$ cat src/rtl/midi_pkg.sv
// ============================================================================
// Module  : midi_pkg
// Brief   : MIDI status-nibble constants and note-decoder parser states.
// Revision: 1.0 - initial release
// ============================================================================
`default_nettype none

package midi_pkg;

    localparam logic [3:0] NOTE_OFF         = 4'h8;
    localparam logic [3:0] NOTE_ON          = 4'h9;
    localparam logic [3:0] CTRL             = 4'hB;
    localparam logic [3:0] PROG             = 4'hC;
    localparam logic [3:0] CHPRESS          = 4'hD;
    localparam logic [6:0] CC_ALL_NOTES_OFF = 7'd123;

    typedef enum logic [1:0] {
        ST_IDLE    = 2'd0,
        ST_WAIT_D1 = 2'd1,
        ST_WAIT_D2 = 2'd2,
        ST_SKIP    = 2'd3
    } parser_state_t;

    // Program change and channel pressure carry a single data byte.
    function automatic logic is_one_data_byte(input logic [3:0] nibble);
        return (nibble == PROG) || (nibble == CHPRESS);
    endfunction

endpackage

`default_nettype wire

$ cat src/rtl/midi_note_decoder.sv
// ============================================================================
// Module  : midi_note_decoder
// Brief   : Parses a MIDI byte stream into monophonic note-on/release events.
//           Optional: MIDI_RUNNING_STATUS_EN keeps the status after a message.
// Revision: 1.0 - initial release
// ============================================================================
`default_nettype none

module midi_note_decoder
    import midi_pkg::*;
#(
    parameter logic [3:0] CHANNEL = 4'd0,
    parameter logic       OMNI    = 1'b0
) (
    input  logic       clk,
    input  logic       rst_n,
    input  logic [7:0] rx_data,
    input  logic       rx_valid,
    output logic       new_note_pulse,
    output logic       release_note_pulse,
    output logic [6:0] note,
    output logic [6:0] velocity,
    output logic       gate
);

    parser_state_t r_state, w_state_nx;
    logic [7:0]    r_status, w_status_nx;
    logic [6:0]    r_d1, w_d1_nx;
    logic          r_new, w_new_nx;
    logic          r_rel, w_rel_nx;
    logic [6:0]    r_note, w_note_nx;
    logic [6:0]    r_vel, w_vel_nx;
    logic          r_gate, w_gate_nx;
    logic          w_done;
    logic [6:0]    w_d2;
    logic          w_ch_match;

    assign w_ch_match = OMNI || (r_status[3:0] == CHANNEL);

    always_ff @(posedge clk or negedge rst_n) begin
        if (!rst_n) begin
            r_state  <= ST_IDLE;
            r_status <= 8'h00;
            r_d1     <= 7'd0;
            r_new    <= 1'b0;
            r_rel    <= 1'b0;
            r_note   <= 7'd0;
            r_vel    <= 7'd0;
            r_gate   <= 1'b0;
        end else begin
            r_state  <= w_state_nx;
            r_status <= w_status_nx;
            r_d1     <= w_d1_nx;
            r_new    <= w_new_nx;
            r_rel    <= w_rel_nx;
            r_note   <= w_note_nx;
            r_vel    <= w_vel_nx;
            r_gate   <= w_gate_nx;
        end
    end

    always_comb begin
        w_state_nx  = r_state;
        w_status_nx = r_status;
        w_d1_nx     = r_d1;
        w_new_nx    = 1'b0;
        w_rel_nx    = 1'b0;
        w_note_nx   = r_note;
        w_vel_nx    = r_vel;
        w_gate_nx   = r_gate;
        w_done      = 1'b0;
        w_d2        = 7'd0;

        // Real-time bytes (0xF8-0xFF) fall through untouched.
        if (rx_valid && (rx_data < 8'hF8)) begin
            if (rx_data >= 8'hF0) begin
                w_status_nx = 8'h00;
                w_state_nx  = ST_SKIP;
            end else if (rx_data[7]) begin
                w_status_nx = rx_data;
                w_state_nx  = ST_WAIT_D1;
            end else begin
                unique case (r_state)
                    ST_WAIT_D1: begin
                        if (is_one_data_byte(r_status[7:4])) begin
                            w_done = 1'b1;
                        end else begin
                            w_d1_nx    = rx_data[6:0];
                            w_state_nx = ST_WAIT_D2;
                        end
                    end
                    ST_WAIT_D2: begin
                        w_done = 1'b1;
                        w_d2   = rx_data[6:0];
                    end
                    default: ;
                endcase
            end
        end

        if (w_done) begin
`ifdef MIDI_RUNNING_STATUS_EN
            w_state_nx  = ST_WAIT_D1;
`else
            w_state_nx  = ST_IDLE;
            w_status_nx = 8'h00;
`endif
            if (w_ch_match) begin
                if ((r_status[7:4] == NOTE_ON) && (w_d2 != 7'd0)) begin
                    w_new_nx  = 1'b1;
                    w_note_nx = r_d1;
                    w_vel_nx  = w_d2;
                    w_gate_nx = 1'b1;
                end else if ((r_status[7:4] == NOTE_OFF) || (r_status[7:4] == NOTE_ON)) begin
                    if (r_gate && (r_d1 == r_note)) begin
                        w_rel_nx  = 1'b1;
                        w_gate_nx = 1'b0;
                    end
                end else if ((r_status[7:4] == CTRL) && (r_d1 == CC_ALL_NOTES_OFF) && r_gate) begin
                    w_rel_nx  = 1'b1;
                    w_gate_nx = 1'b0;
                end
            end
        end
    end

    assign new_note_pulse     = r_new;
    assign release_note_pulse = r_rel;
    assign note               = r_note;
    assign velocity           = r_vel;
    assign gate               = r_gate;

endmodule

`default_nettype wire

$ cat config.mk
export PLATFORM = asap7
export DESIGN_NAME = midi_note_decoder
export DESIGN_NICKNAME = d
export VERILOG_FILES = /design/src/rtl/midi_pkg.sv /design/src/rtl/midi_note_decoder.sv
export SDC_FILE = /design/constraint.sdc
export NUM_CORES = 1
export LEC_CHECK = 0
export BUFFER_PORTS_ARGS = -buffer_cell BUFx2_ASAP7_75t_R
export CORE_MARGIN = 1
export CORE_UTILIZATION = 45
export CORNER = BC
export CTS_BUF_LIST = BUFx8_ASAP7_75t_R
export DETAILED_ROUTE_END_ITERATION = 10
export PLACE_DENSITY = 0.67
export SYNTH_ARGS = -nofsm -noshare
export SYNTH_HDL_FRONTEND = slang
export SYNTH_SLANG_ARGS = --single-unit
$ cat constraint.sdc
# times in ps, capacitances in fF
create_clock -name clk -period 580 [get_ports clk]
set_input_delay 116 -clock clk [delete_from_list [all_inputs] [get_ports clk]]
set_output_delay 116 -clock clk [all_outputs]
set_load 1 [all_outputs]
==> results.md, run 1 <==
* Horiz. Die Dim at 9.471 µm
* First-pass GRT wire length at about 730 µm
* Die ar. at ~90 µm²
* Setup violators final at 0
* Reg2reg setup slack at 312 ps
* Fin. Hold Viols at 0
* Hold Crit Depth at 1
* Gpl congestion at between 0.4 and 0.5
* Drt drc at 0
* Yosys cell types at 25
* Slew Viols, Final at 0
* Synth Cell Area at about 25 µm²
* Hold Startpoint: r_d1[2]
* Multi-input logic area at slightly above 10 µm²
* GR Overflow Total at 0
* Placed Cells at 279
* CTS buffer count at 5
* Post-synthesis cell count at 170
* Post-CTS setup buffers at 0
* Root Driver: BUFx8
* Hold Path End: r_d1[2]
* Via density per instance at 5.930
* Synth warn at 1
* Sequential cell area at between 10 and 15 µm²
* Latest clock arrival within the worst-skew pair at between 30 and 40 ps
* Tot GR Track Use at 0.06521
* Hold_buf cts at 0
* HPWL after DPL at between 300 and 400 µm
* FMAX at roughly 3200 MHz
* DIE HEIGHT at ~9.5 µm
* Fin cells at ~290
* Final worst path period share at 0.5320
* Synthesis-to-finish area growth at 22.06%
* Crit-path max FO at 29
* Worst reg-to-reg path cell count at 5
* Clock-pin slew on the worst setup and hold paths at 11 ps
* Status: finished, final reports clean
* # clock sinks at 34
* Layout Skew at about 1.5 ps
* FILL cells at between 300 and 400
* Reg2Reg Capture Point: velocity[5]
* Core area at 53.93 µm²
* Nets at between 200 and 250
* VDD IR max at 1846 µV
* # H-tree levels at 2
* Worst Setup End Kind: register
* Setup ws final at roughly 270 ps
* Most frequent cells in the layout: DFFASRHQNx1 (34), TIEHIx1 (34), INVx1 (31), BUFx2 (27), NAND2x1 (14)
* Avg Cell Area, Syn at 0.1478 µm²
* R2r startpoint: r_state[1]
* Max Buffers Root-to-Sink at 2
* Worst-Margin Slew at around 190 ps
* Power density cells at 9000 nW/µm²
* Initial DRC count at 23
* Seq/Total Area, Yosys at 0.5131
* Kind of critical path: in2reg
* I/O pins at 28
* LEAKAGE at approximately 15 nW
* Setup TNS at 0 ps
* Crit path time final at about 310 ps
* Initial cell density of the core at 0.4658
* DRT Pass-1 Iters at 3
* WL final at around 450 µm
* Wire length per cell at ~1.6 µm
* Share of layout cells above drive strength 1 at 0.2575
* CTS tree: built
* Port bufs at 27
* Register bit count reported by yosys at 34
* Largest net degree at the start of global routing at 35
* Dpl ws at approximately 230 ps
* Via Count at about 1,700
* WP data required at between 600 and 700 ps
* Worst setup SP type: input pin
* Vias in the first global route at approximately 1,600
* RSZ-0062 raised after global routing: false
* Worst Setup SP: rx_data[7]
* Arrival @ worst endpoint at between 300 and 400 ps
* PostCTS Resize Cnt at 0
* HP Class: reg2reg
* Core Rows at 27
* Inserted Diodes at 0
* WHS at roughly 47 ps
* Rel. slew slack at 0.4153
* Max Cap Viol at 0
* Antenna viol nets, final at 0
## layer usage
layer  global-route usage  vias to the layer above  wire [µm]
M1                      -                      651          -
M2                 0.1404                      936        165
M3                 0.1284                       94        215
M4                0.02683                       21         46
M5                0.02368                        0         17
M6                      0                        0          0
M7                      0                        -          0
## cells by family after synthesis
kind of cell | count (synthesis) | synth area share
other | 1 | 0.001741
and+or+nand+nor | 61 | 0.2263
AOI/OAI and AO/OA | 31 | 0.1358
xor gates and xnor gates | 7 | 0.04469
buffers and inverters | 36 | 0.07835
DFF | 34 | 0.5131
## layout make-up
type | instances | share of cell area
clock buffer | 6 | 0.03424
clock inverter | 2 | 0.003329
inverter | 31 | 0.04470
multi-input combinational | 99 | 0.3333
sequential | 34 | 0.4204
tap | 54 | 0.05136
tie | 34 | 0.04850
timing repair buffer | 27 | 0.06419
## metrics by stage
| stage | power, mW | utilization | area (µm²) |
|---|---|---|---|
| final | 0.2760 | 0.5685 | 30.66 |
| after global routing | 0.2851 | 0.5685 | 30.66 |
| after CTS | 0.2778 | 0.5685 | 30.66 |
| after detailed placement | 0.1995 | 0.5472 | 29.51 |
| after global placement | 0.1993 | 0.5472 | 29.51 |
| after floorplan | 0.1824 | - | 26.56 |
## cell usage after synthesis
| cell type | number | share of area |
|---|---|---|
| OR5x1 | 2 | 0.0093 |
| AND4x1 | 6 | 0.024 |
| AND5x1 | 1 | 0.0046 |
| OA22x2 | 1 | 0.0058 |
| AO221x1 | 1 | 0.0058 |
| XOR2x2 | 7 | 0.045 |
| AND2x2 | 1 | 0.0035 |
| BUFx6f | 3 | 0.017 |
| NOR2x1 | 12 | 0.042 |
| NAND3x1 | 1 | 0.0064 |
| AO22x1 | 8 | 0.042 |
| BUFx3 | 1 | 0.0035 |
| DFFASRHQNx1 | 34 | 0.51 |
| OR2x2 | 6 | 0.021 |
| NAND2x1 | 14 | 0.049 |
| AO21x1 | 8 | 0.028 |
| INVx2 | 1 | 0.0023 |
| OA21x2 | 10 | 0.041 |
| OR4x1 | 7 | 0.028 |
| TIEHIx1 | 1 | 0.0017 |
| AND3x1 | 9 | 0.031 |
| OR3x1 | 2 | 0.0070 |
| INVx1 | 30 | 0.052 |
| BUFx2 | 1 | 0.0029 |
| OAI21x1 | 3 | 0.014 |
## worst max path at each step
stage	to	slack, ps
final	velocity[5]	271
after global placement	velocity[0]	236
after detailed placement	velocity[0]	234
after CTS	velocity[0]	272
after floorplan	note[5]	323
after global routing	velocity[4]	267
## registers in the layout, indices dropped and copies added, names as in the netlist
signal and flops:
r_state 2, note 7, new_note_pulse 1, release_note_pulse 1, velocity 7, gate 1
r_status 8, r_d1 7
## worst max-delay path, stage by stage
cell and delay, ps:
BUFx2 16, INVx2 11, AND4x1 41, AND4x1 97
AND3x1 27, OR2x2 14
## where the power goes
part	switching, mW	internal (mW)	leakage (nW)
logic	0.0306	0.0447	10.1
clock network	0.0310	0.0476	0.962
registers	0.0234	0.0986	3.84
Note: power is estimated with default switching activity, not from simulation.
==> inputs of run 2 (changes only) <==
--- a/config.mk
+++ b/config.mk
@@ -5,13 +5,14 @@
 export SDC_FILE = /design/constraint.sdc
 export NUM_CORES = 1
 export LEC_CHECK = 0
+export ABC_AREA = 1
 export BUFFER_PORTS_ARGS = -buffer_cell BUFx2_ASAP7_75t_R
 export CORE_MARGIN = 1
 export CORE_UTILIZATION = 45
 export CORNER = BC
 export CTS_BUF_LIST = BUFx8_ASAP7_75t_R
 export DETAILED_ROUTE_END_ITERATION = 10
-export PLACE_DENSITY = 0.67
+export PLACE_DENSITY = 0.68
 export SYNTH_ARGS = -nofsm -noshare
 export SYNTH_HDL_FRONTEND = slang
 export SYNTH_SLANG_ARGS = --single-unit
==> constraint.sdc (replaced) <==
# times in ps, capacitances in fF
create_clock -name clk -period 250 [get_ports clk]
set_input_delay 50 -clock clk [delete_from_list [all_inputs] [get_ports clk]]
set_output_delay 50 -clock clk [all_outputs]
set_load 1 [all_outputs]
==> results.md, run 2 <==
* Inserted Diodes at 0 (unchanged)
* DIE HEIGHT at 10.14 µm (+7.1%)
* Rel. slew slack at 0.6331 (+0.2178)
* Horiz. Die Dim at 10.14 µm (+7.1%)
* Reg2reg setup slack at 25 ps (-287 ps)
* Crit-path max FO at 16 (-45%)
* Worst reg-to-reg path cell count at 10 (+5)
* Die ar. at 102.8 µm² (+15%)
* # clock sinks at 34 (unchanged)
* Top_reg_cell synth: DFFASRHQNx1
* Synth top area cells: DFFASRHQNx1 (43%), OAI21x1 (14%), NOR2x1 (7.0%), INVx1 (5.9%), NAND2x1 (4.7%)
* Root Driver: BUFx8
* Async SR Flop Fraction at 1.000 (unchanged)
* Vias in the first global route at 1,872 (+18%)
* Post-synth top area cell: DFFASRHQNx1
* Layout Skew at 2.213 ps (+0.7152 ps)
* Sequential cell area at 12.89 µm² (unchanged)
* Initial cell density of the core at 0.4701 (+0.004314)
* Synth Cell Area at 29.82 µm² (+19%)
* WP data required at 272 ps (-330 ps)
* Placed Cells at 329 (+18%)
* Reg with most FFs: r_status
* Max Buffers Root-to-Sink at 2 (unchanged)
* Kind of critical path: reg2reg
* Power density cells at 16,440 nW/µm² (+83%)
* Port bufs at 27 (unchanged)
* Hold Startpoint: rx_data[1]
* Hold Path End: r_d1[1]
* Fin. Hold Viols at 0 (unchanged)
* Gpl congestion at 0.5609 (+13%)
* HPWL after DPL at 412.2 µm (+25%)
* Largest net degree at the start of global routing at 35 (unchanged)
* Worst setup SP type: register
* Max Cap Viol at 0 (unchanged)
* Hold Crit Depth at 2 (+1)
* RSZ-0062 raised after global routing: false
* Register bit count reported by yosys at 34 (unchanged)
* Wire length per cell at 1.549 µm (-0.10%)
* Crit path time final at ~230 ps
* I/O pins at 28 (unchanged)
* R2r startpoint: r_state[0]
* Reg2Reg Capture Point: gate
* Core area at 63.42 µm² (+18%)
* Arrival @ worst endpoint at 247 ps (-84 ps)
* CTS tree: built
* Post-synthesis cell count at 213 (+25%)
* Hold_buf cts at 0 (unchanged)
* Most frequent cells in the layout: INVx1 (42), OAI21x1 (35), DFFASRHQNx1 (34), TIEHIx1 (34), BUFx2 (27)
* Clock-pin slew on the worst setup and hold paths at 12 ps (about the same)
* Nets at 289 (+19%)
* Most frequent cells after synthesis: INVx1 (40), OAI21x1 (35), DFFASRHQNx1 (34), NOR2x1 (24), NAND2x1 (16)
* FILL cells at 367 (+12%)
* WL final at 522 µm (+17%)
* VDD IR max at 3796 µV (+110%)
* Via Count at 1,985 (+17%)
* FMAX at roughly 4400 MHz
* Initial DRC count at 24 (+4.3%)
* First-pass GRT wire length at 857 µm (+18%)
* Status: finished, final reports clean
* Synth warn at 1 (unchanged)
* PostCTS Resize Cnt at 0 (unchanged)
* CTS buffer count at 5 (unchanged)
* Fin cells at 337 (+17%)
* LEAKAGE at 16.93 nW (+14%)
* Final worst path period share at 0.9009
* Most common cell in the synthesized netlist: INVx1
* Synthesis-to-finish area growth at 19.22%
* # H-tree levels at 2 (unchanged)
* Avg Cell Area, Syn at 0.1400 µm² (-5.3%)
* HP Class: in2reg
* Post-CTS setup buffers at 0 (unchanged)
* GR Overflow Total at 0 (unchanged)
* Share of layout cells above drive strength 1 at 0.2151 (-0.04246)
* Latest clock arrival within the worst-skew pair at 36 ps (about the same)
* Worst Setup End Kind: register
* Commonest non-fill, non-tap cell in the layout: INVx1
* Largest register FFs at 8 (unchanged)
* Tot GR Track Use at 0.06658 (+0.001369)
* Slew Viols, Final at 0 (unchanged)
* Top cell type's share of synthesized area at 0.4323 (-0.08078)
* Setup violators final at 0 (unchanged)
* Yosys cell types at 27 (+8.0%)
* DRT Pass-1 Iters at 4 (+1)
* Drt drc at 0 (unchanged)
* Via density per instance at 5.890 (-0.68%)
* Worst-Margin Slew at 117.4 ps (-69.70 ps)
* Seq/Total Area, Yosys at 0.4323 (-0.08078)
* Antenna viol nets, final at 0 (unchanged)
* Multi-input logic area at 14.17 µm² (+39%)
* Total power at 584.4 µW (+110%)
* Core Rows at 29 (+7.4%)
-- run 2: cell count changes in the layout (fill, tap and decap cells not counted), sizes merged, moves of 4 or more --
cell | previous run | this run
OAI21 | 3 | 35
NOR2 | 12 | 25
INV | 33 | 45
AND3 | 9 | 2
AO22 | 8 | 1
OAI22 | 0 | 7
NAND2 | 14 | 20
OA21 | 10 | 4
AND4 | 6 | 1
AOI21 | 0 | 5
OR2 | 6 | 1
BUF | 33 | 37
OR4 | 7 | 3
XOR2 | 7 | 3
-- run 2: how the worst max path moves through the flow --
stage	startpoint	endpoint	slack, ps	cells past startpoint
final	r_state[0]	gate	25	10
after global routing	r_state[0]	gate	17	10
after CTS	r_state[0]	gate	27	10
after detailed placement	rx_data[7]	gate	-3	10
after global placement	rx_data[7]	gate	4	10
after floorplan	rx_data[4]	note[1]	34	11
-- run 2: per-layer routing --
metal / global-route usage / vias to the layer above / routed length [µm]
M4: 0.02758 / 18 / 44
M2: 0.1491 / 1115 / 203
M6: 0 / 0 / 0
M1: - / 770 / -
M7: 0 / - / 0
M3: 0.1316 / 82 / 261
M5: 0.01691 / 0 / 12
-- run 2: cell type report --
| class | count | share of cell area |
|---|---|---|
| clock buffers | 5 | 0.02461 |
| clock inverters | 3 | 0.004512 |
| inverters | 42 | 0.05250 |
| multi-input cells | 129 | 0.3987 |
| flip-flops and latches | 34 | 0.3626 |
| well taps | 58 | 0.04758 |
| tie cells | 34 | 0.04184 |
| repair buffers | 32 | 0.06768 |
-- run 2: kinds of logic (layout without fill, tap and decap cells) --
logic type	count (synthesis)	in the layout	share of synthesized area
xor+xnor	6	6	0.03227
other cells	1	34	0.001467
simple gates	61	61	0.2029
flops	34	34	0.4323
compound gates	62	62	0.2401
buf+inv	49	82	0.09095
-- run 2: critical path, cell delays in order (launching register included) --
cell	delay, ps
DFFASRHQNx1	45
INVx1	12
NOR2x1	17
NAND2x2	18
NOR2x1	12
NAND2x1	11
NAND2x1	18
INVx1	10
AOI21x1	16
NAND2x2	28
NAND2x1	19
-- run 2: power by group --
part           switching (mW)  internal (mW)  leakage, nW  total, mW
Clock                  0.0739         0.0943        0.843      0.168
Sequential             0.0524          0.191         3.65      0.243
Combinational          0.0884         0.0846         12.4      0.173
-- run 2: metrics by stage --
step	worst slack (ps)	setup TNS (ps)	cell area (µm²)	hold WS [ps]	util
4_1_cts	26.60	0	35.55	28.30	0.5605
2_1_floorplan	34.04	0	31.26	33.10	-
5_1_grt	16.66	0	35.55	28.16	0.5605
3_3_place_gp	3.704	0	34.51	36.89	0.5441
3_5_place_dp	-2.545	-2.545	34.51	37.54	0.5441
6_report	24.77	0	35.55	28.01	0.5605
